===== config.mk =====
export PLATFORM = ihp-sg13g2
export DESIGN_NAME = ping_sequencer
export DESIGN_NICKNAME = d
export VERILOG_FILES = /design/src/rtl/ping_sequencer.sv
export SDC_FILE = /design/constraint.sdc
export NUM_CORES = 1
export LEC_CHECK = 0
export ABC_CLOCK_PERIOD_IN_PS = 4900
export BUFFER_PORTS_ARGS = -buffer_cell sg13g2_buf_2
export CAP_MARGIN = 10
export CORE_UTILIZATION = 64
export DETAILED_ROUTE_END_ITERATION = 16
export HOLD_SLACK_MARGIN = 0.1
export PLACE_DENSITY = 0.86
export SETUP_SLACK_MARGIN = 0.4
export SLEW_MARGIN = 20
export SYNTH_ARGS = -nofsm -noshare
export SYNTH_HDL_FRONTEND = slang
export SYNTH_SLANG_ARGS = --single-unit

===== constraint.sdc =====
create_clock -name clk -period 4.9 [get_ports clk]
set_clock_uncertainty 0.15 [all_clocks]
set_input_delay 0.735 -clock clk [delete_from_list [all_inputs] [get_ports clk]]
set_output_delay 0.735 -clock clk [all_outputs]
set_load 0.02 [all_outputs]

===== src/rtl/ping_sequencer.sv =====
// Sequences one acoustic ping per start pulse: transmit burst, ring-down damping,
// receiver blanking and listen. It drives the h_bridge state code and gates the receive path.
module ping_sequencer #(
    parameter int CARRIER_CLKS = 64,
    parameter int BURST_W      = 8,
    parameter int DAMP_W       = 12,
    parameter int BLANK_W      = 16,
    parameter int LISTEN_W     = 20
) (
    input  logic                clk,
    input  logic                rst,
    input  logic                start,
    input  logic                abort,
    input  logic [BURST_W-1:0]  burst_len,
    input  logic [DAMP_W-1:0]   damp_len,
    input  logic [BLANK_W-1:0]  blank_len,
    input  logic [LISTEN_W-1:0] listen_len,
    output logic [1:0]          hb_state,
    output logic                busy,
    output logic                rx_en,
    output logic                done
);

    // h_bridge state codes; these mirror the HB_* definitions in dvl_params.sv, and 2'b11 is never driven
    localparam logic [1:0] HB_HIGHZ = 2'b00;
    localparam logic [1:0] HB_DAMP  = 2'b01;
    localparam logic [1:0] HB_OSCL  = 2'b10;

    localparam int CAR_W = $clog2(CARRIER_CLKS);
    localparam int BC_W  = BURST_W + CAR_W;
    localparam int CW_A  = (BC_W > DAMP_W) ? BC_W : DAMP_W;
    localparam int CW_B  = (BLANK_W > LISTEN_W) ? BLANK_W : LISTEN_W;
    localparam int CNT_W = (CW_A > CW_B) ? CW_A : CW_B;

    typedef enum logic [2:0] {
        IDLE   = 3'd0,
        BURST  = 3'd1,
        DAMP   = 3'd2,
        BLANK  = 3'd3,
        LISTEN = 3'd4
    } state_t;

    typedef struct packed {
        state_t             st;
        logic [CNT_W-1:0]   cnt;
    } entry_t;

    state_t              state_q, state_d;
    logic [CNT_W-1:0]    cnt_q, cnt_d;
    logic                abort_q, abort_d;
    logic [BURST_W-1:0]  burst_q, burst_d;
    logic [DAMP_W-1:0]   damp_q, damp_d;
    logic [BLANK_W-1:0]  blank_q, blank_d;
    logic [LISTEN_W-1:0] listen_q, listen_d;
    logic [1:0]          hb_state_q, hb_state_d;
    logic                busy_q, busy_d;
    logic                rx_en_q, rx_en_d;
    logic                done_q, done_d;
    entry_t              nxt;

    // First phase at or after `from` with a non-zero length, with its counter preload (length-1)
    function automatic entry_t enter_from(
        input state_t              from,
        input logic [BURST_W-1:0]  b,
        input logic [DAMP_W-1:0]   d,
        input logic [BLANK_W-1:0]  k,
        input logic [LISTEN_W-1:0] l
    );
        entry_t           e;
        logic [BC_W-1:0]  bc;
        bc    = {b, {CAR_W{1'b0}}} - BC_W'(1);
        e.st  = IDLE;
        e.cnt = '0;
        if (from == BURST && b != '0) begin
            e.st  = BURST;
            e.cnt = CNT_W'(bc);
        end else if ((from inside {BURST, DAMP}) && d != '0) begin
            e.st  = DAMP;
            e.cnt = CNT_W'(d - DAMP_W'(1));
        end else if ((from inside {BURST, DAMP, BLANK}) && k != '0) begin
            e.st  = BLANK;
            e.cnt = CNT_W'(k - BLANK_W'(1));
        end else if (l != '0) begin
            e.st  = LISTEN;
            e.cnt = CNT_W'(l - LISTEN_W'(1));
        end
        return e;
    endfunction

    always_comb begin
        state_d  = state_q;
        cnt_d    = cnt_q;
        abort_d  = abort_q;
        burst_d  = burst_q;
        damp_d   = damp_q;
        blank_d  = blank_q;
        listen_d = listen_q;
        nxt.st   = IDLE;
        nxt.cnt  = '0;

        case (state_q)
            IDLE: begin
                abort_d = 1'b0;
                if (start) begin
                    burst_d  = burst_len;
                    damp_d   = damp_len;
                    blank_d  = blank_len;
                    listen_d = listen_len;
                    nxt      = enter_from(BURST, burst_len, damp_len, blank_len, listen_len);
                    state_d  = nxt.st;
                    cnt_d    = nxt.cnt;
                end
            end
            BURST: begin
                // An aborted drive still gets its full damping before the ping ends
                if (abort) begin
                    abort_d = 1'b1;
                    if (damp_q != '0) begin
                        state_d = DAMP;
                        cnt_d   = CNT_W'(damp_q - DAMP_W'(1));
                    end else begin
                        state_d = IDLE;
                    end
                end else if (cnt_q == '0) begin
                    nxt     = enter_from(DAMP, burst_q, damp_q, blank_q, listen_q);
                    state_d = nxt.st;
                    cnt_d   = nxt.cnt;
                end else begin
                    cnt_d = cnt_q - CNT_W'(1);
                end
            end
            DAMP: begin
                abort_d = abort_q | abort;
                if (cnt_q == '0) begin
                    if (abort_d) begin
                        state_d = IDLE;
                    end else begin
                        nxt     = enter_from(BLANK, burst_q, damp_q, blank_q, listen_q);
                        state_d = nxt.st;
                        cnt_d   = nxt.cnt;
                    end
                end else begin
                    cnt_d = cnt_q - CNT_W'(1);
                end
            end
            BLANK: begin
                if (abort) begin
                    state_d = IDLE;
                end else if (cnt_q == '0) begin
                    nxt     = enter_from(LISTEN, burst_q, damp_q, blank_q, listen_q);
                    state_d = nxt.st;
                    cnt_d   = nxt.cnt;
                end else begin
                    cnt_d = cnt_q - CNT_W'(1);
                end
            end
            LISTEN: begin
                if (abort || cnt_q == '0) begin
                    state_d = IDLE;
                end else begin
                    cnt_d = cnt_q - CNT_W'(1);
                end
            end
            default: state_d = IDLE;
        endcase

        if (state_d == IDLE) begin
            cnt_d = '0;
        end

        // Outputs are registered from the next state, so they follow start by exactly one cycle
        case (state_d)
            BURST:   hb_state_d = HB_OSCL;
            DAMP:    hb_state_d = HB_DAMP;
            default: hb_state_d = HB_HIGHZ;
        endcase
        busy_d  = (state_d != IDLE);
        rx_en_d = (state_d == LISTEN);
        done_d  = ((state_q != IDLE) || start) && (state_d == IDLE);
    end

    always_ff @(posedge clk or posedge rst) begin
        if (rst) begin
            state_q    <= IDLE;
            cnt_q      <= '0;
            abort_q    <= 1'b0;
            burst_q    <= '0;
            damp_q     <= '0;
            blank_q    <= '0;
            listen_q   <= '0;
            hb_state_q <= HB_HIGHZ;
            busy_q     <= 1'b0;
            rx_en_q    <= 1'b0;
            done_q     <= 1'b0;
        end else begin
            state_q    <= state_d;
            cnt_q      <= cnt_d;
            abort_q    <= abort_d;
            burst_q    <= burst_d;
            damp_q     <= damp_d;
            blank_q    <= blank_d;
            listen_q   <= listen_d;
            hb_state_q <= hb_state_d;
            busy_q     <= busy_d;
            rx_en_q    <= rx_en_d;
            done_q     <= done_d;
        end
    end

    assign hb_state = hb_state_q;
    assign busy     = busy_q;
    assign rx_en    = rx_en_q;
    assign done     = done_q;

endmodule


==> flow_summary.toml, run 1 <==
[yosys]
syn_inst = 798
synth_seq_cells = 76
syn_avg_cell_area_sq_um = 14.5
synth_area_leader_cell = "dfrbpq_1"
yosysMostFrequentCell = "o21ai_1"
yosysTopAreaCellShare = 0.322
synth_common_cells = "o21ai_1, dfrbpq_1, mux2_1"
syn_nets = 858
ys_types = 36
yosys_warnings = 1
synthFlopType = "dfrbpq_1"
syn_area_sq_mm = 0.0116
ys_seq_area_frac = 0.322
synthTopCellsByArea = "dfrbpq_1, mux2_1, o21ai_1, xnor2_1, xor2_1"

[setup_path]
path_class = "primary input to flop"
startpoint = "burst_len[0]"
critPathBufInv = 2
endpoint_kind = "flop"
max_stage_delay_ns = 0.30
crit_cells = 9
cp-endpoint = "cnt_q[2]"
r2r_end = "cnt_q[2]"
crit_chain = "buf_2, or4_1, nor2b_1, nand3_1, nor3_1, a221oi_1, and3_1, buf_1, a22oi_1"
crit_required_ns = 4.95
cp_slowest_cell = "or4_1"
r2r-start = "cnt_q[0]"
r2r_slack_ns = 2.52
reg2reg_depth = 8
worstSetupStartpointType = "primary input"
worstPathMaxFanout = 8
crit_family = "simple AND/OR/NAND/NOR gates"
critPathArrivalTime_ns = 2.49

[sta]
drv_slew = 0
tightestPinTransition_ns = 0.500
hold_violations = 0
drv_fanout = 1
tns_ns = 0
setup_viol = 0
slew-limit-headroom = 0.800
post-route-period-util = 0.499
rsz0062_at_grt = "false"
max_clock_freq_mhz = 409
setup_slack_ns = 2.46
fin_crit_ns = 2.44

[placed_design]
post_dp_cell_area_sq_mm = 0.0118
globalplace.congestion = 0.603
place_inst = 838
dp_hpwl_um = 22600
dpl_worst_slack_ns = 2.21
io_buffer_count = 64

[route]
drt-pass1-iter-count = 5
drt_iter0_markers = 779
vias_per_cell = 7.78
ant_nets = 0
routed_wl_um = 28100
drc = 0
vias = 6683
wl_per_cell_um = 32.7

[power]
p_per_area_mw_per_mm2 = 242
ir_drop_mv = 3.03
p_leak_nw = 410

[clocking]
hold_buffers = 0
cts.reportedPaths.clkPinSlew_ns = 0.03
cts_tree = "built"
clk_latency_ns = 0.35
cts_setup_buffers = 0
cts.htree.levels = 4
clockBufferDepth = 2
numCtsBuffers = 17
cts.root.buffer_cell = "buf_4"
cts.sinks = 76
cts_resized = 0

[die]
start_util = 0.652
dieArea_sq_mm = 0.0287
dieHeight_um = 169
die_w_um = 169
io_pins = 65
fp.coreArea_sq_mm = 0.0177
taps = 0
placementRows = 35

[status]
status = "finished with violations"
violations = "max-fanout violations"

[global_route]
grt_max_degree = 17
grtUsageTotal = 0.134
grt_overflow = 0
grt_pass1_wl_um = 43300
antenna_found_initial = 0
grt_pass1_vias = 6366

[finish]
drive_above_1_share = 0.116
design_area_sq_mm = 0.0122
num-nets-final = 917
diodes = 0
n_fill_cell = 870
area_delta_synth_final_pct = 5.73
fin_cells = 859

[worst_hold_path]
min-delay-start = "abort_q"
hp-class = "flop to flop"

[job]
drv_cap = 0
## per-layer routing
metal,GRT usage,wire [um]
Metal4,0.00923,3070
Metal2,0.333,12400
Metal3,0.207,12500
Metal5,0,149
## how the worst min path moves through the flow
stage                   end  slack (ns)  depth (start not counted)
floorplan           abort_q        0.11                          2
finish              abort_q        0.16                          2
CTS                 abort_q        0.16                          2
global route        abort_q        0.18                          2
detailed placement  abort_q        0.14                          2
global placement    abort_q        0.15                          2
## report_power, final
group	total, mW	internal, mW	switching [mW]
clock network	0.418	0.249	0.169
logic	1.10	0.479	0.620
registers	1.44	1.22	0.219
## placed cells by master, fill, tap and decap left out, types with 28 or more instances in the layout
| cell type | count |
|---|---|
| nor2_1 | 46 |
| xnor2_1 | 44 |
| o21ai_1 | 84 |
| buf_1 | 49 |
| mux2_1 | 47 |
| a21oi_1 | 40 |
| nor4_1 | 28 |
| nor3_1 | 43 |
| buf_2 | 64 |
| nand2_1 | 38 |
| xor2_1 | 32 |
| dfrbpq_1 | 76 |
## logic make-up after synthesis
logic type	count (synthesis)	synth area share
xor gates and xnor gates	76	0.0954
and+or+nand+nor	329	0.281
AOI/OAI and AO/OA	183	0.162
buffers and inverters	87	0.0662
DFF	76	0.322
muxes	47	0.0738
## stage by stage
stage	power [mW]	hold WS, ns	utilization
finish	2.96	0.157	0.690
global route	3.10	0.185	0.690
CTS	2.92	0.155	0.690
detailed placement	2.50	0.145	0.666
global placement	2.45	0.147	0.666
floorplan	2.25	0.109	-
## registers in the layout (all words and copies together), names as in the netlist
| signal | count |
|---|---|
| busy | 1 |
| done | 1 |
| hb_state | 2 |
| rx_en | 1 |
| abort_q | 1 |
| blank_q | 16 |
| damp_q | 12 |
| cnt_q | 20 |
| state_q | 2 |
| listen_q | 20 |
## worst min-delay path, stage by stage (launching register included)
cell and delay (ns):
dfrbpq_1 0.19, a21oi_1 0.05, nor2_1 0.03
## layout make-up
type	count	area, sq um	area share
clock buffers	17	392	0.0321
clock inverters	4	21.8	0.00178
multi-input cells	635	7070	0.579
repair buffers	113	936	0.0766
inverters	14	78.0	0.00638
flip-flops and latches	76	3720	0.305
(Power assumes the default switching activity.)
==> run 2: changes to the inputs <==
--- a/config.mk
+++ b/config.mk
@@ -5,13 +5,13 @@
 export SDC_FILE = /design/constraint.sdc
 export NUM_CORES = 1
 export LEC_CHECK = 0
-export ABC_CLOCK_PERIOD_IN_PS = 4900
+export ABC_CLOCK_PERIOD_IN_PS = 2600
 export BUFFER_PORTS_ARGS = -buffer_cell sg13g2_buf_2
 export CAP_MARGIN = 10
-export CORE_UTILIZATION = 64
+export CORE_UTILIZATION = 61
 export DETAILED_ROUTE_END_ITERATION = 16
 export HOLD_SLACK_MARGIN = 0.1
-export PLACE_DENSITY = 0.86
+export PLACE_DENSITY = 0.82
 export SETUP_SLACK_MARGIN = 0.4
 export SLEW_MARGIN = 20
 export SYNTH_ARGS = -nofsm -noshare
==> constraint.sdc (replaced) <==
create_clock -name clk -period 2.6 [get_ports clk]
set_clock_uncertainty 0.15 [all_clocks]
set_input_delay 0.39 -clock clk [delete_from_list [all_inputs] [get_ports clk]]
set_output_delay 0.39 -clock clk [all_outputs]
set_load 0.02 [all_outputs]
==> run 2 against run 1 <==
Effect of this change: the run still ends with max-fanout violations unresolved; combinational power rose by 94%; sequential share of layout area fell by 1.3 points; die area up 3.9%; core utilization shrank 0.58 points; count of clock-buffer cells in the layout unchanged; cell area is 4.6% higher; register-to-register slack lost 2.0 ns; critical endpoint is now cnt_q[4].
==> flow_summary.toml, run 2 (synthesis gave the netlist of run 1 again) <==
[sta]
tns_ns = 0
tightestPinTransition_ns = 0.547
post-route-period-util = 0.824
max_clock_freq_mhz = 467
rsz0062_at_grt = "false"
setup_viol = 0
drv_fanout = 1
fin_crit_ns = 2.14
slew-limit-headroom = 0.782
drv_slew = 0
hold_violations = 0

[finish]
layout_commonest_cell = "o21ai_1"
final_util = 0.684
multiInputGateArea_sq_mm = 0.00711
largestRegisters = "cnt_q x20, listen_q x20, blank_q x16"
area_delta_synth_final_pct = 10.5
design_area_sq_mm = 0.0128
drive_above_1_share = 0.125
layout_common_cells = "o21ai_1, dfrbpq_1, buf_2, buf_1, mux2_1"
diodes = 0
seq_area_sq_mm = 0.00372
n_fill_cell = 908
num-nets-final = 957

[setup_path]
max_stage_delay_ns = 0.36
crit_required_ns = 2.65
cp_slowest_cell = "dlygate4sd3_1"
endpoint_kind = "flop"
worstSetupStartpointType = "primary input"
worstPathMaxFanout = 8
crit_family = "simple AND/OR/NAND/NOR gates"
critPathArrivalTime_ns = 2.19
critPathBufInv = 3
path_class = "primary input to flop"
crit_chain = "dlygate4sd3_1, buf_2, or2_1, nor2_1, nand3_1, nor3_1, a221oi_1, and3_2, buf_1, a22oi_1"

[global_route]
grtUsageTotal = 0.130
grt_pass1_wl_um = 43300
antenna_found_initial = 0
grt_max_degree = 17
grt_overflow = 0
grt_pass1_vias = 6329

[clocking]
clockBufferDepth = 2
cts.reportedPaths.clkPinSlew_ns = 0.04
cts.sinks = 76
clk_latency_ns = 0.35
numCtsBuffers = 17
cts.htree.levels = 4
cts_tree = "built"
cts.root.buffer_cell = "buf_4"

[die]
fp.coreArea_sq_mm = 0.0187
taps = 0
placementRows = 36
dieArea_sq_mm = 0.0298
start_util = 0.619
io_pins = 65
dieHeight_um = 173
die_w_um = 173

[power]
power_mw = 5.64
p_per_area_mw_per_mm2 = 441
p_leak_nw = 443
ir_drop_mv = 7.48

[route]
vias_per_cell = 7.52
routed_wl_um = 28400
drc = 0
ant_nets = 0
drt_iter0_markers = 742
wl_per_cell_um = 31.6
vias = 6762
drt-pass1-iter-count = 5

[placed_design]
globalplace.congestion = 0.620
post_dp_cell_area_sq_mm = 0.0118
dp_hpwl_um = 22400
io_buffer_count = 64

[status]
violations = "max-fanout violations"
status = "finished with violations"

[worst_hold_path]
hp-class = "primary input to flop"

[job]
drv_cap = 0
[run 2: per-layer routing]
layer	part of all wire	vias to the layer above	wire [um]	GRT usage
Metal3	0.44	445	12500	0.201
Metal4	0.092	23	2620	0.00737
Metal5	0.0045	-	127	0
Metal1	-	3135	-	-
Metal2	0.46	3159	13100	0.326
[run 2: through the flow]
step | hold slack, ns | setup slack (ns) | std cells
6_report | 0.124 | 0.459 | 899
5_1_grt | 0.102 | 0.415 | 899
3_3_place_gp | 0.138 | 0.310 | 843
4_1_cts | 0.101 | 0.400 | 870
2_1_floorplan | 0.109 | 0.531 | 798
3_5_place_dp | 0.156 | 0.221 | 843
[run 2: worst paths after layout]
path | start | end | slack (ns) | cells after the start
setup / recovery | damp_len[9] | cnt_q[4] | 0.46 | 10
hold / removal | blank_len[9] | blank_q[9] | 0.12 | 2
setup reg to reg | damp_q[1] | cnt_q[4] | 0.51 | 9
hold reg to reg | abort_q | abort_q | 0.16 | 2
max in group asynchronous | rst | cnt_q[16] | 1.49 | 4
min in group asynchronous | rst | damp_q[9] | 0.32 | 2
[run 2: where the power goes]
| group | total (mW) | switching, mW | internal (mW) |
|---|---|---|---|
| clock | 0.794 | 0.324 | 0.469 |
| sequential | 2.72 | 0.415 | 2.31 |
| combinational | 2.13 | 1.17 | 0.956 |
| total | 5.64 | 1.91 | 3.73 |
[run 2: cell type report]
cell class / instances / share of cell area
Inverter: 14 / 0.00611
Timing Repair Buffer: 153 / 0.114
Sequential cell: 76 / 0.291
Multi-Input combinational cell: 635 / 0.556
Clock inverter: 4 / 0.00170
Clock buffer: 17 / 0.0307
[run 2: what timing repair did]
item,CTS,global route
resized for setup,1,7
hold buffers,6,18
hold endpoints to repair,6,18
gates cloned,0,0
setup endpoints to repair,1,23
setup buffers,0,11
pin swaps,2,6
==> run 3: changes to the inputs <==
--- a/config.mk
+++ b/config.mk
@@ -5,13 +5,14 @@
 export SDC_FILE = /design/constraint.sdc
 export NUM_CORES = 1
 export LEC_CHECK = 0
-export ABC_CLOCK_PERIOD_IN_PS = 2600
+export ABC_AREA = 1
+export ABC_CLOCK_PERIOD_IN_PS = 1900
 export BUFFER_PORTS_ARGS = -buffer_cell sg13g2_buf_2
 export CAP_MARGIN = 10
-export CORE_UTILIZATION = 61
+export CORE_UTILIZATION = 55
 export DETAILED_ROUTE_END_ITERATION = 16
 export HOLD_SLACK_MARGIN = 0.1
-export PLACE_DENSITY = 0.82
+export PLACE_DENSITY = 0.78
 export SETUP_SLACK_MARGIN = 0.4
 export SLEW_MARGIN = 20
 export SYNTH_ARGS = -nofsm -noshare
==> constraint.sdc (replaced) <==
create_clock -name clk -period 1.9 [get_ports clk]
set_clock_uncertainty 0.15 [all_clocks]
set_input_delay 0.285 -clock clk [delete_from_list [all_inputs] [get_ports clk]]
set_output_delay 0.285 -clock clk [all_outputs]
set_load 0.02 [all_outputs]
==> run 3 against run 2 <==
Effect of this change: the run ends with max-fanout violations, negative setup slack unresolved; synthesized cell count up 22%; wire length up 11%; core utilization up 9.5 points; sequential power down 23%; critical path type is now flop to flop; cell count up 49%; sequential share of layout area down 5.5 points.
==> flow_summary.toml, run 3 <==
[clocking]
clk_latency_ns = 0.30
cts.htree.levels = 4
cts.reportedPaths.clkPinSlew_ns = 0.03
clockBufferDepth = 2
cts_tree = "built"
numCtsBuffers = 17
cts.sinks = 76
cts.root.buffer_cell = "buf_8"

[route]
ant_nets = 0
drt-pass1-iter-count = 5
drc = 0
wl_per_cell_um = 23.5
drt_iter0_markers = 733
routed_wl_um = 31600
vias = 7984
vias_per_cell = 5.94

[placed_design]
globalplace.congestion = 0.597
dp_hpwl_um = 23300
io_buffer_count = 64
place_inst = 1235
dpl_worst_slack_ns = -0.506

[power]
p_comb_frac = 0.060
ir_drop_mv = 10.5
switching_power_uw = 693
p_leak_nw = 406
power_frac_seq = 0.504
intPower_mw = 3.48
p_per_area_mw_per_mm2 = 265
clockPowerShare = 0.436
switching_share = 0.166

[yosys]
synthTopCellsByArea = "dfrbpq_1, nand2_1, a21oi_1, o21ai_1, nor2_1"
yosysMostFrequentCell = "nand2_1"
syn_avg_cell_area_sq_um = 11.9
syn_area_sq_mm = 0.0115
synthFlopType = "dfrbpq_1"
ys_seq_area_frac = 0.323
ys_types = 31
syn_inst = 970
yosys_warnings = 1
syn_nets = 1030
synth_seq_cells = 76
yosysTopAreaCellShare = 0.323
synth_area_leader_cell = "dfrbpq_1"
synth_common_cells = "nand2_1, inv_1, nor2_1"

[sta]
tightestPinTransition_ns = 0.253
setup_slack_ns = -0.255
fin_crit_ns = 2.15
drv_fanout = 1
max_clock_freq_mhz = 464
post-route-period-util = 1.13
rsz0062_at_grt = "true"
drv_slew = 0
setup_viol = 25
tns_ns = -4.60
slew-limit-headroom = 0.899
hold_violations = 0
timing.hold.ws_ns = 0.125

[global_route]
grtUsageTotal = 0.131
grt_pass1_vias = 7750
gr-max-usage-layer = "Metal2"
grtUsagemetal3 = 0.210
grt_use_metal4 = 0.00615
grt_pass1_wl_um = 48300
antenna_found_initial = 0
metal2_usage = 0.319
grt_overflow = 0
grt_max_degree = 17

[setup_path]
critPathArrivalTime_ns = 2.17
crit_required_ns = 1.92
worstPathMaxFanout = 2
endpoint_kind = "flop"
path_class = "flop to flop"
worstSetupStartpointType = "flop"

[die]
dieArea_sq_mm = 0.0323
die_w_um = 180
fp.coreArea_sq_mm = 0.0202
start_util = 0.571
taps = 0
placementRows = 37
io_pins = 65
dieHeight_um = 180

[finish]
area_delta_synth_final_pct = 36.6
layout_common_cells = "buf_1, nand2_1, inv_1, buf_2, a21oi_1"
diodes = 0
fin_cells = 1344
layout_commonest_cell = "buf_1"
drive_above_1_share = 0.179
final_util = 0.779
num-nets-final = 1402
largestRegisters = "cnt_q x20, listen_q x20, blank_q x16"

[job]
drv_cap = 0

[status]
status = "finished with violations"
violations = "max-fanout violations, negative setup slack"

[worst_hold_path]
hp-class = "primary input to flop"
## run 3: path summary, 6_finish.rpt
check                                 start      endpoint  slack [ns]  cells past startpoint
worst min register to register      abort_q       abort_q        0.15                      2
worst max-delay path              damp_q[1]      cnt_q[5]       -0.25                     24
max in group asynchronous               rst      cnt_q[8]        0.56                      5
worst min-delay path            damp_len[3]     damp_q[3]        0.12                      4
worst max register to register    damp_q[1]      cnt_q[5]       -0.25                     24
min in group asynchronous               rst  listen_q[14]        0.50                      3
## run 3: critical path: stages, from the launching register on
cell and delay (ns):
dfrbpq_2 0.18, nor2_2 0.06, nand4_1 0.16, buf_1 0.12, buf_1 0.07, buf_1 0.06
buf_1 0.06, buf_1 0.06, buf_1 0.07, buf_1 0.06, buf_1 0.06, buf_1 0.06
buf_1 0.06, buf_1 0.06, buf_1 0.06, buf_1 0.06, buf_1 0.07, buf_1 0.07
buf_2 0.08, xor2_1 0.11, inv_1 0.07, nand2_2 0.06, nand2_2 0.04, nand2_2 0.06
a21oi_2 0.07
## run 3: kinds of logic (layout without fill, tap and decap cells)
family	after synthesis	after routing	share of synthesized area
AND/OR/NAND/NOR	464	464	0.337
XOR/XNOR	62	62	0.0781
buffers and inverters	163	537	0.0907
flip-flops	76	76	0.323
AO/OA/AOI/OAI	197	197	0.159
multiplexers	8	8	0.0126
## run 3: what timing repair did
action / in CTS / in global routing
setup buffers: 48 / 11
gates resized for setup: 42 / 51
endpoints found under the hold margin: 27 / 4
setup endpoints to repair: 39 / 52
hold buffers: 27 / 2
pin swaps: 12 / 13
## run 3: power by group through the flow
stage	Combinational, mW	Sequential [mW]	Clock, mW
detailed placement	0.203	2.12	0
finish	0.252	2.10	1.82
global route	0.272	2.10	1.91
global placement	0.201	2.12	0
CTS	0.238	2.10	1.84
floorplan	0.0867	2.12	0
## run 3: stage by stage
step           instance area, sq um  power [mW]
2_1_floorplan                 11500        2.21
3_3_place_gp                  13600        2.32
3_5_place_dp                  13600        2.32
4_1_cts                       15400        4.18
5_1_grt                       15700        4.28
6_report                      15700        4.18
## run 3: area by class of cell
class | instances | area, sq um
Sequential cell | 76 | 3730
Timing Repair Buffer | 387 | 3550
Fill cell | 860 | 4460
Clock buffer | 17 | 749
Inverter | 129 | 717
Clock inverter | 4 | 21.8
Multi-Input combinational cell | 731 | 6980
## run 3: routing by layer
layer / vias to the layer above / wire length, um
Metal1: 3950 / -
Metal2: 3582 / 15000
Metal3: 440 / 13900
Metal4: 12 / 2670
Metal5: - / 53
